`config.mk`:
```
export PLATFORM = asap7
export DESIGN_NAME = dmem_lsu_flat
export DESIGN_NICKNAME = d
export VERILOG_FILES = /design/src/rtl/dmem_lsu_pkg.sv /design/src/rtl/dmem_lsu_if.sv /design/src/rtl/dmem_lsu_load_ext.sv /design/src/rtl/dmem_lsu.sv /design/src/flat_wrapper.sv
export SDC_FILE = /design/constraint.sdc
export NUM_CORES = 1
export LEC_CHECK = 0
export ABC_AREA = 1
export BUFFER_PORTS_ARGS = -buffer_cell BUFx2_ASAP7_75t_R
export CELL_PAD_IN_SITES_DETAIL_PLACEMENT = 1
export CELL_PAD_IN_SITES_GLOBAL_PLACEMENT = 1
export CORE_UTILIZATION = 46
export CORNER = TC
export CTS_CLUSTER_DIAMETER = 10
export DETAILED_ROUTE_END_ITERATION = 10
export PLACE_DENSITY_LB_ADDON = 0.05
export SYNTH_ARGS = -nofsm -noshare
export SYNTH_HDL_FRONTEND = slang
export SYNTH_HIERARCHICAL = 1
export SYNTH_MINIMUM_KEEP_SIZE = 0
export SYNTH_SLANG_ARGS = --single-unit
```
`constraint.sdc`:
```
# times in ps, capacitances in fF
create_clock -name clk -period 450 [get_ports clk]
set_input_delay 0 -clock clk [delete_from_list [all_inputs] [get_ports clk]]
set_output_delay 0 -clock clk [all_outputs]
set_load 10 [all_outputs]
```
`src/rtl/dmem_lsu_pkg.sv`:
```
// Shared definitions for the Dmem load/store unit.
// - Dmem access-length codes (*_ME), including NOP_ME for "no access".
// - Helpers that classify a code: load/store, beat count and alignment.
package dmem_lsu_pkg;

    localparam logic [2:0] NOP_ME = 3'd0;
    localparam logic [2:0] LW_ME  = 3'd1;
    localparam logic [2:0] LH_ME  = 3'd2;
    localparam logic [2:0] LB_ME  = 3'd3;
    localparam logic [2:0] LBU_ME = 3'd4;
    localparam logic [2:0] SW_ME  = 3'd5;
    localparam logic [2:0] SH_ME  = 3'd6;
    localparam logic [2:0] SB_ME  = 3'd7;

    function automatic logic is_load(input logic [2:0] code);
        return (code == LW_ME) || (code == LH_ME) || (code == LB_ME) || (code == LBU_ME);
    endfunction

    function automatic logic is_store(input logic [2:0] code);
        return (code == SW_ME) || (code == SH_ME) || (code == SB_ME);
    endfunction

    // Index of the final byte beat when an access is split (N-1).
    function automatic logic [1:0] last_beat(input logic [2:0] code);
        case (code)
            LW_ME, SW_ME: return 2'd3;
            LH_ME, SH_ME: return 2'd1;
            default:      return 2'd0;
        endcase
    endfunction

    // Byte accesses can never be misaligned.
    function automatic logic is_misaligned(input logic [2:0] code, input logic [1:0] addr_lo);
        case (code)
            LW_ME, SW_ME: return addr_lo != 2'd0;
            LH_ME, SH_ME: return addr_lo[0];
            default:      return 1'b0;
        endcase
    endfunction

endpackage

```
`src/rtl/dmem_lsu_if.sv`:
```
// Request/response and Dmem bus bundle of the load/store unit.
// - slave : the LSU itself (takes requests, drives the Dmem port).
// - master: the environment (MEM stage driving requests, Dmem returning rdata).
// Signals: req_valid/req_ready/req_we/req_memlen/req_addr/req_wdata,
//          resp_valid/resp_rdata/resp_err,
//          mem_we/mem_memlen/mem_waddr/mem_wdata/mem_rdata.
interface dmem_lsu_if;

    logic        req_valid;
    logic        req_ready;
    logic        req_we;
    logic [2:0]  req_memlen;
    logic [31:0] req_addr;
    logic [31:0] req_wdata;

    logic        resp_valid;
    logic [31:0] resp_rdata;
    logic        resp_err;

    logic        mem_we;
    logic [2:0]  mem_memlen;
    logic [31:0] mem_waddr;
    logic [31:0] mem_wdata;
    logic [31:0] mem_rdata;

    modport master (
        output req_valid, req_we, req_memlen, req_addr, req_wdata, mem_rdata,
        input  req_ready, resp_valid, resp_rdata, resp_err,
               mem_we, mem_memlen, mem_waddr, mem_wdata
    );

    modport slave (
        input  req_valid, req_we, req_memlen, req_addr, req_wdata, mem_rdata,
        output req_ready, resp_valid, resp_rdata, resp_err,
               mem_we, mem_memlen, mem_waddr, mem_wdata
    );

endinterface

```
`src/rtl/dmem_lsu_load_ext.sv`:
```
// Combinational load-data extension by access code.
// Ports: memlen (original request code), din (raw LSB-aligned data),
//        dout (sign/zero-extended data; unchanged for lw and non-load codes).
// Idempotent, so data that Dmem already extended passes through unchanged.
module dmem_lsu_load_ext
    import dmem_lsu_pkg::*;
(
    input  logic [2:0]  memlen,
    input  logic [31:0] din,
    output logic [31:0] dout
);

    always_comb begin
        case (memlen)
            LH_ME:   dout = {{16{din[15]}}, din[15:0]};
            LB_ME:   dout = {{24{din[7]}}, din[7:0]};
            LBU_ME:  dout = {24'h0, din[7:0]};
            default: dout = din;
        endcase
    end

endmodule

```
`src/rtl/dmem_lsu.sv`:
```
// Load/store initiator between the MEM stage and the Dmem port.
// Ports: clk, rst_n (async, active-low), bus (dmem_lsu_if.slave: request,
//        response and Dmem signals), stat_split_cnt (saturating count of
//        requests that took the split path).
// One request in flight. Aligned accesses take one Dmem beat; misaligned
// h/w accesses become per-byte beats (sb for stores, lbu for loads) whose
// load bytes are gathered and then extended by the original code.
// All bus outputs are registered.
module dmem_lsu
    import dmem_lsu_pkg::*;
#(
    parameter bit SPLIT_EN  = 1'b1,
    parameter int CNT_WIDTH = 16
) (
    input  logic                 clk,
    input  logic                 rst_n,
    dmem_lsu_if.slave            bus,
    output logic [CNT_WIDTH-1:0] stat_split_cnt
);

    typedef enum logic [1:0] {
        S_IDLE  = 2'd0,
        S_BEAT  = 2'd1,
        S_SPLIT = 2'd2,
        S_RESP  = 2'd3
    } state_e;

    state_e      state;
    logic        lat_we;
    logic [2:0]  lat_code;
    logic [31:0] lat_addr;
    logic [31:0] lat_wdata;
    logic [31:0] rd_buf;
    logic [1:0]  beat_cnt;

    logic        accept;
    logic        req_mis;
    logic        req_err;
    logic        req_split;
    logic        last;
    logic [1:0]  nxt_cnt;
    logic [31:0] asm_word;
    logic [31:0] ext_in;
    logic [31:0] ext_out;

    assign accept    = bus.req_valid && bus.req_ready;
    assign req_mis   = is_misaligned(bus.req_memlen, bus.req_addr[1:0]);
    assign req_err   = !(is_load(bus.req_memlen) || is_store(bus.req_memlen))
                     || (bus.req_we != is_store(bus.req_memlen))
                     || (req_mis && !SPLIT_EN);
    assign req_split = !req_err && req_mis;
    assign nxt_cnt   = beat_cnt + 2'd1;
    assign last      = (state == S_BEAT) || (beat_cnt == last_beat(lat_code));

    // Gather buffer with the current beat's byte merged in, so the final
    // beat's data is usable in the same cycle it arrives.
    always_comb begin
        // NOTE: default assignment first so no path leaves asm_word unassigned (no latch).
        asm_word = rd_buf;
        asm_word[8*beat_cnt +: 8] = bus.mem_rdata[7:0];
    end

    assign ext_in = (state == S_BEAT) ? bus.mem_rdata : asm_word;

    dmem_lsu_load_ext u_ext (
        .memlen (lat_code),
        .din    (ext_in),
        .dout   (ext_out)
    );

    always_ff @(posedge clk or negedge rst_n) begin
        if (!rst_n) begin
            state          <= S_IDLE;
            lat_we         <= 1'b0;
            lat_code       <= NOP_ME;
            lat_addr       <= '0;
            lat_wdata      <= '0;
            rd_buf         <= '0;
            beat_cnt       <= 2'd0;
            stat_split_cnt <= '0;
            bus.req_ready  <= 1'b1;
            bus.resp_valid <= 1'b0;
            bus.resp_rdata <= '0;
            bus.resp_err   <= 1'b0;
            bus.mem_we     <= 1'b0;
            bus.mem_memlen <= NOP_ME;
            bus.mem_waddr  <= '0;
            bus.mem_wdata  <= '0;
        end else begin
            // NOTE: non-blocking assignments throughout, so every register samples pre-edge values.
            bus.resp_valid <= 1'b0;
            bus.resp_err   <= 1'b0;
            bus.resp_rdata <= '0;
            case (state)
                S_IDLE, S_RESP: begin
                    if (accept) begin
                        lat_we        <= bus.req_we;
                        lat_code      <= bus.req_memlen;
                        lat_addr      <= bus.req_addr;
                        lat_wdata     <= bus.req_wdata;
                        beat_cnt      <= 2'd0;
                        bus.req_ready <= req_err;
                        if (req_err) begin
                            // No Dmem beat: respond in the very next cycle.
                            state          <= S_RESP;
                            bus.resp_valid <= 1'b1;
                            bus.resp_err   <= 1'b1;
                        end else if (req_split) begin
                            state          <= S_SPLIT;
                            bus.mem_we     <= bus.req_we;
                            bus.mem_memlen <= bus.req_we ? SB_ME : LBU_ME;
                            bus.mem_waddr  <= bus.req_addr;
                            bus.mem_wdata  <= {24'h0, bus.req_wdata[7:0]};
                            if (stat_split_cnt != '1) begin
                                stat_split_cnt <= stat_split_cnt + 1'b1;
                            end
                        end else begin
                            state          <= S_BEAT;
                            bus.mem_we     <= bus.req_we;
                            bus.mem_memlen <= bus.req_memlen;
                            bus.mem_waddr  <= bus.req_addr;
                            bus.mem_wdata  <= bus.req_wdata;
                        end
                    end else begin
                        state         <= S_IDLE;
                        bus.req_ready <= 1'b1;
                    end
                end
                S_BEAT, S_SPLIT: begin
                    rd_buf <= asm_word;
                    if (last) begin
                        state          <= S_RESP;
                        bus.req_ready  <= 1'b1;
                        bus.resp_valid <= 1'b1;
                        bus.resp_rdata <= lat_we ? '0 : ext_out;
                        bus.mem_we     <= 1'b0;
                        bus.mem_memlen <= NOP_ME;
                        bus.mem_waddr  <= '0;
                        bus.mem_wdata  <= '0;
                    end else begin
                        beat_cnt      <= nxt_cnt;
                        bus.mem_waddr <= lat_addr + {30'd0, nxt_cnt};
                        bus.mem_wdata <= {24'h0, lat_wdata[8*nxt_cnt +: 8]};
                    end
                end
                default: state <= S_IDLE;
            endcase
        end
    end

endmodule
```
`src/flat_wrapper.sv`:
```
// flat-port wrapper written by rule: the top's interface ports become plain ports
module dmem_lsu_flat import dmem_lsu_pkg::*;
#(
    parameter bit SPLIT_EN  = 1'b1,
    parameter int CNT_WIDTH = 16
)
  (clk, rst_n, stat_split_cnt, bus_req_valid, bus_req_we, bus_req_memlen, bus_req_addr, bus_req_wdata, bus_mem_rdata, bus_req_ready, bus_resp_valid, bus_resp_rdata, bus_resp_err, bus_mem_we, bus_mem_memlen, bus_mem_waddr, bus_mem_wdata);
  dmem_lsu_if bus_i ();
  input  logic clk;
  input  logic rst_n;
  output logic [CNT_WIDTH-1:0] stat_split_cnt;
  input wire logic [$bits(bus_i.req_valid)-1:0] bus_req_valid;
  input wire logic [$bits(bus_i.req_we)-1:0] bus_req_we;
  input wire logic [$bits(bus_i.req_memlen)-1:0] bus_req_memlen;
  input wire logic [$bits(bus_i.req_addr)-1:0] bus_req_addr;
  input wire logic [$bits(bus_i.req_wdata)-1:0] bus_req_wdata;
  input wire logic [$bits(bus_i.mem_rdata)-1:0] bus_mem_rdata;
  output wire logic [$bits(bus_i.req_ready)-1:0] bus_req_ready;
  output wire logic [$bits(bus_i.resp_valid)-1:0] bus_resp_valid;
  output wire logic [$bits(bus_i.resp_rdata)-1:0] bus_resp_rdata;
  output wire logic [$bits(bus_i.resp_err)-1:0] bus_resp_err;
  output wire logic [$bits(bus_i.mem_we)-1:0] bus_mem_we;
  output wire logic [$bits(bus_i.mem_memlen)-1:0] bus_mem_memlen;
  output wire logic [$bits(bus_i.mem_waddr)-1:0] bus_mem_waddr;
  output wire logic [$bits(bus_i.mem_wdata)-1:0] bus_mem_wdata;
  assign bus_i.req_valid = bus_req_valid;
  assign bus_i.req_we = bus_req_we;
  assign bus_i.req_memlen = bus_req_memlen;
  assign bus_i.req_addr = bus_req_addr;
  assign bus_i.req_wdata = bus_req_wdata;
  assign bus_i.mem_rdata = bus_mem_rdata;
  assign bus_req_ready = bus_i.req_ready;
  assign bus_resp_valid = bus_i.resp_valid;
  assign bus_resp_rdata = bus_i.resp_rdata;
  assign bus_resp_err = bus_i.resp_err;
  assign bus_mem_we = bus_i.mem_we;
  assign bus_mem_memlen = bus_i.mem_memlen;
  assign bus_mem_waddr = bus_i.mem_waddr;
  assign bus_mem_wdata = bus_i.mem_wdata;
  dmem_lsu #(.SPLIT_EN(SPLIT_EN), .CNT_WIDTH(CNT_WIDTH)) u_core (.clk(clk), .rst_n(rst_n), .bus(bus_i), .stat_split_cnt(stat_split_cnt));
endmodule
```
==> results of run 1 <==
[power breakdown]
group	switching [W]	total [W]	internal, W
logic	0.00172	0.00279	0.00107
registers	0.000200	0.00109	0.000893
clock network	0.000222	0.000521	0.000299
[placed cells by master (no fill, tap or decap), types with 6 or more instances in the layout]
cell         netlist  routed
OAI21x1           78      78
INVx2             12      12
BUFx8              0      30
OR3x1              7       7
OR4x1             17      17
TIEHIx1            1     223
NOR2x1           169     169
NAND2x2           16      16
OA21x2            10      10
AOI22x1           22      22
NAND2x1           99      99
BUFx2             79     801
INVx1            191     191
AO21x1           172     172
XOR2x2            18      18
AND3x1           124     124
AND4x1             8       8
NOR3x1             9       9
AOI21x1           69      69
AND2x2            45      45
BUFx3              7      26
BUFx6f             3       6
DFFASRHQNx1      223     223
AO22x1             8       8
[cells by family (layout without fill, tap and decap cells)]
kind of cell,Yosys count,count (layout),share of synthesized area
simple gates,507,507,0.248
xor+xnor,21,21,0.0178
other cells,1,223,0.000231
fa+ha+maj,1,1,0.00108
flops,223,223,0.446
compound gates,362,362,0.200
buf+inv,297,1076,0.0870
[worst reg2reg max path: cells and delay by family (launching register included)]
family	cells	stage delay (ps)
AND/OR/NAND/NOR	5	139
flip-flops	1	95
AO/OA/AOI/OAI	2	28
buffers and inverters	4	113
adder cells (fa/ha/maj)	1	31
[layout make-up]
cell class              instances  area (sq um)  area share
tie cells                     223          9.75      0.0368
clock buffers                  46          7.16      0.0270
flip-flops and latches        223          84.5       0.319
repair buffers                825          61.2       0.231
multi-input cells             891          88.6       0.335
inverters                     205          9.20      0.0348
well taps                     148          4.32      0.0163
[sequential cells by signal (all words and copies together), names as in the netlist]
signal,count
u_core/bus.resp_err,1
u_core/rd_buf,32
u_core/lat_wdata,32
u_core/bus.mem_we,1
u_core/lat_code,3
u_core/beat_cnt,2
u_core/bus.resp_rdata,32
u_core/lat_addr,32
u_core/bus.mem_memlen,3
u_core/bus.resp_valid,1
u_core/bus.req_ready,1
u_core/bus.mem_wdata,32
u_core/lat_we,1
u_core/state,2
u_core/stat_split_cnt,16
u_core/bus.mem_waddr,32
[path summary, 6_finish.rpt]
kind                                          startpoint                  endpoint  slack, ps
worst max register to register        u_core/beat_cnt[0]  u_core/bus.mem_waddr[23]         24
worst min-delay path                    bus_req_addr[31]       u_core/lat_addr[31]          6
worst max-delay path                  u_core/beat_cnt[0]  u_core/bus.mem_waddr[23]         24
worst min register to register  u_core/bus.mem_memlen[2]  u_core/bus.mem_memlen[2]         58
max in group asynchronous                          rst_n          u_core/rd_buf[2]        331
min in group asynchronous                          rst_n   u_core/bus.mem_waddr[9]         19
[per-layer routing]
| layer | vias to the layer above | GRT usage | part of all wire |
|---|---|---|---|
| M7 | - | 0 | 0 |
| M6 | 0 | 0 | 0 |
| M5 | 0 | 0.0237 | 0.027 |
| M4 | 169 | 0.0352 | 0.11 |
| M3 | 1410 | 0.291 | 0.52 |
| M2 | 9826 | 0.322 | 0.34 |
| M1 | 6287 | - | - |
[per-stage QoR]
step	hold slack (ps)	total power (W)	cell area (sq um)
after global routing	0.921	0.00454	265
final	6.20	0.00441	265
after floorplan	-26.7	0.00311	199
after global placement	26.9	0.00343	216
after CTS	-67.2	0.00420	252
after detailed placement	27.9	0.00346	216
==> results.py, run 1 <==
metrics = {
    "timing": {
        "tightestPinTransition_ps": 234,
        "setup_viol": 0,
        "finalHoldViolations": 0,
        "fin_worst_skew_ps": 8.25,
        "grt_setup_unrepaired": "false",
        "fin_tns_setup_ps": 0,
        "fin_ws_ps": 23.5,
        "fin_crit_sh": 0.948,
        "slew_viol_final": 0,
        "fmax_mhz": 2340,
        "max_slew_margin": 0.270,
        "min_period_ps": 426,
    },
    "clock_network": {
        "root_buffer": "BUFx4",
        "cts.sinks": 223,
        "cts-hold-fix-buffers": 401,
        "htreeDepth": 1,
        "cts_setup_buffers": 0,
        "cts_inserted_buffers": 28,
        "clockBufferDepth": 3,
        "cts_tree": "done",
        "path_clk_slew_ps": 17,
        "insertion_delay_ps": 106,
    },
    "outcome": {
        "outcome": "finished, final reports clean",
    },
    "detailed_routing": {
        "vias_per_cell": 6.91,
        "drt.antenna.violating_nets": 0,
        "m3_length_microns": 3320,
        "via_count": 17700,
        "routedWlPerCell_microns": 2.52,
        "m4_length_microns": 727,
        "drt_iter0_drc": 308,
        "dr.pass1.iters": 4,
        "route.detailed.drc": 0,
        "m2_length_microns": 2220,
        "drt-total-wl_microns": 6440,
    },
    "floorplanning": {
        "num_io_pins": 222,
        "core_sq_um": 405,
        "die_area_sq_um": 498,
        "die-height_microns": 22.3,
        "die_x_microns": 22.3,
        "initial_core_util": 0.469,
        "rows": 74,
    },
    "setup_path": {
        "crit_chain": "BUFx3, NAND2x1, FAx1, INVx1, NOR2x1, AND2x2, INVx1, NOR2x1, NOR2x1, OAI21x1, AOI21x1, BUFx2",
        "worst-path-stages": 12,
        "critical_path_buf_inv_count": 4,
        "required_ps": 533,
        "critPathCaptureType": "register",
        "cp.arrival_ps": 509,
        "worst-path-max-fanout": 9,
        "cpPeakStageDelay_ps": 95,
        "cp_top_family": "simple AND/OR/NAND/NOR gates",
        "cp_slowest_cell": "DFFASRHQNx1",
        "cp-start-kind": "register",
        "rr_worst_depth": 12,
        "worstSetupPathType": "register to register",
        "path_common_cell": "NOR2x1",
    },
    "layout": {
        "fin_util": 0.654,
        "nNetsFinal": 2501,
        "fillCellCount": 3369,
        "area_growth_pct": 39.6,
        "antennaDiodeCount": 0,
        "final_cell_count_no_fill": 2561,
        "layout-drive-gt1-share": 0.409,
    },
    "yosys": {
        "synth_common_cells": "DFFASRHQNx1, INVx1, AO21x1",
        "synth.most_common_cell": "DFFASRHQNx1",
        "synth_top_area_frac": 0.446,
        "yosysTopAreaCell": "DFFASRHQNx1",
        "ys_top_cells_by_area": "DFFASRHQNx1, AO21x1, NOR2x1",
        "avgSynthCellArea_sq_um": 0.134,
        "ys_ff_latch": 223,
        "synth_ff_type": "DFFASRHQNx1",
        "syn-cell-area_sq_um": 190,
        "synth_cell_types": 35,
        "synthArstFlopShare": 1.00,
        "synth-warning-count": 34,
        "synthCells": 1412,
        "synth-seq-area-share": 0.446,
    },
    "pwr": {
        "vdd_drop_max_v": 0.00688,
        "leakage_nw": 189,
        "power_density_nw_per_um2": 16600,
    },
    "global_route": {
        "first_global_vias": 15500,
        "grt-ovfl-total": 0,
        "grt_max_degree": 110,
        "grt_first_pass_wirelength_microns": 8860,
        "grt.total_usage": 0.138,
    },
    "placement": {
        "place_ws_ps": 37.9,
        "gp_congestion": 0.562,
        "placement.io_buffers": 221,
        "place_inst": 1943,
        "hpwl_microns": 3460,
    },
    "flow_run": {
        "max_cap_violations": 0,
    },
    "worst_hold_path": {
        "holdPathStages": 7,
        "min_path_type": "input port to register",
    },
}
Power figures use the tool's default switching activity.
==> run 2, diff against run 1 <==
CORE_ASPECT_RATIO = 0.9   (was default)
==> results.py, run 2 (synthesized netlist as in run 1, its figures left out) <==
metrics = {
    "clock_network": {
        "path_clk_slew_ps": 18,
        "cts_inserted_buffers": 15,
        "clockBufferDepth": 3,
        "cts_tree": "done",
        "insertion_delay_ps": 87,
        "cts.sinks": 223,
        "htreeDepth": 1,
        "postCtsResizedCells": 0,
        "root_buffer": "BUFx8",
    },
    "timing": {
        "fmax_mhz": 2320,
        "max_slew_margin": 0.222,
        "tightestPinTransition_ps": 249,
        "grt_setup_unrepaired": "false",
        "fin_ws_ps": 19.7,
        "min_period_ps": 430,
        "setup_viol": 0,
        "fin_worst_skew_ps": 9.93,
        "slew_viol_final": 0,
        "finalHoldViolations": 0,
        "fin_tns_setup_ps": 0,
        "fin_crit_sh": 0.956,
    },
    "worst_hold_path": {
        "hold_start": "bus_req_addr[31]",
        "min_path_type": "input port to register",
    },
    "floorplanning": {
        "die-height_microns": 21.3,
        "die_area_sq_um": 498,
        "die_x_microns": 23.4,
        "rows": 71,
        "initial_core_util": 0.464,
        "core_sq_um": 409,
        "num_io_pins": 222,
    },
    "detailed_routing": {
        "m2_length_microns": 2020,
        "routedWlPerCell_microns": 2.35,
        "route.detailed.drc": 0,
        "vias_per_cell": 6.82,
        "drt-total-wl_microns": 5610,
        "drt_iter0_drc": 294,
        "dr.pass1.iters": 4,
        "drt.antenna.violating_nets": 0,
        "m3_length_microns": 2910,
        "via_count": 16300,
        "m4_length_microns": 510,
    },
    "placement": {
        "placement.io_buffers": 221,
        "placed_area_sq_um": 215,
        "place_inst": 1932,
        "gp_congestion": 0.565,
        "hpwl_microns": 3400,
        "place_ws_ps": 30.1,
    },
    "setup_path": {
        "worst-path-max-fanout": 11,
        "r2r_start": "u_core/beat_cnt[0]",
        "cp_top_family": "simple AND/OR/NAND/NOR gates",
        "path_common_cell": "NOR2x1",
        "crit_chain": "NOR2x2, INVx1, NOR2x1, AO21x1, NOR2x1, AO21x1, NAND2x1, NOR2x1, AOI21x1, BUFx6f, NAND2x1, AND3x1",
        "critPathCaptureType": "register",
        "cpPeakStageDelay_ps": 94,
        "worstSetupPathType": "register to register",
        "critical_path_buf_inv_count": 2,
        "startpoint": "u_core/beat_cnt[0]",
        "cp-start-kind": "register",
        "required_ps": 510,
        "cp_slowest_cell": "DFFASRHQNx1",
        "cp.arrival_ps": 490,
    },
    "global_route": {
        "grt_max_degree": 105,
        "grt_first_pass_wirelength_microns": 8560,
        "grt-ovfl-total": 0,
        "first_global_vias": 15500,
        "grt.total_usage": 0.132,
    },
    "layout": {
        "layout_commonest_cell": "BUFx2",
        "antennaDiodeCount": 0,
        "final_cell_mix": "BUFx2, DFFASRHQNx1, TIEHIx1",
        "finalInstanceArea_sq_um": 253,
        "area_growth_pct": 33.4,
        "layout-drive-gt1-share": 0.365,
        "final_cell_count_no_fill": 2388,
        "nNetsFinal": 2342,
    },
    "pwr": {
        "leakage_nw": 177,
        "vdd_drop_max_v": 0.00752,
        "power_density_nw_per_um2": 16600,
    },
    "outcome": {
        "outcome": "finished, final reports clean",
    },
    "flow_run": {
        "max_cap_violations": 0,
    },
}
## run 2: cell types whose count changed in the layout (fill, tap and decap cells not counted), moves of 2 or more
| cell | before | now |
|---|---|---|
| BUFx16f | 0 | 12 |
| BUFx6f | 6 | 9 |
| BUFx10 | 4 | 1 |
| BUFx4 | 3 | 0 |
| BUFx3 | 26 | 19 |
| BUFx8 | 30 | 4 |
| BUFx2 | 801 | 651 |
| CKINVDCx5p33 | 0 | 2 |
| INVx6 | 0 | 3 |
## run 2: worst reg2reg max path, delay by kind of cell (launching register included)
family	cells	stage delay, ps
AOI/OAI and AO/OA	3	90
DFF	1	94
and+or+nand+nor	7	147
buffers and inverters	2	76
## run 2: power breakdown
group / switching, W / internal [W] / total (W)
Combinational: 0.00165 / 0.000972 / 0.00262
Clock: 0.000236 / 0.000236 / 0.000472
Sequential: 0.000199 / 0.000893 / 0.00109
## run 2: stage by stage
stage | util | hold WS [ps] | total power, W
after floorplan | - | -26.7 | 0.00311
after global placement | 0.526 | 0.290 | 0.00342
after detailed placement | 0.526 | 0.210 | 0.00344
after CTS | 0.612 | -33.1 | 0.00414
after global routing | 0.619 | 0.270 | 0.00433
final | 0.619 | 3.66 | 0.00419
## run 2: area by class of cell
class | instances | area (sq um)
clock buffer | 17 | 4.75
clock inverter | 8 | 1.53
inverter | 205 | 9.20
sequential | 223 | 84.5
tie | 223 | 9.75
timing repair buffer | 679 | 50.4
tap | 142 | 4.14
fill | 3306 | 156
multi-input combinational | 891 | 88.6
## run 2: what timing repair did
action,CTS,global route
setup buffers,0,0
hold buffers,392,39
hold endpoints to repair,424,24
## run 2: per-layer routing
layer	vias up	part of all wire	track usage
M1	5961	-	-
M3	1031	0.52	0.287
M7	-	0	0
M2	9137	0.36	0.300
M5	0	0.031	0.0248
M4	158	0.091	0.0301
M6	0	0	0
## run 2: final timing paths
kind / end / slack (ps) / cells past startpoint
max: u_core/bus.resp_rdata[23] / 20 / 12
min: u_core/lat_addr[31] / 4 / 6
max reg2reg: u_core/bus.resp_rdata[23] / 20 / 12
min reg2reg: u_core/bus.mem_memlen[0] / 56 / 1
max in group asynchronous: u_core/bus.mem_wdata[2] / 263 / 7
min in group asynchronous: u_core/bus.resp_rdata[29] / 13 / 6
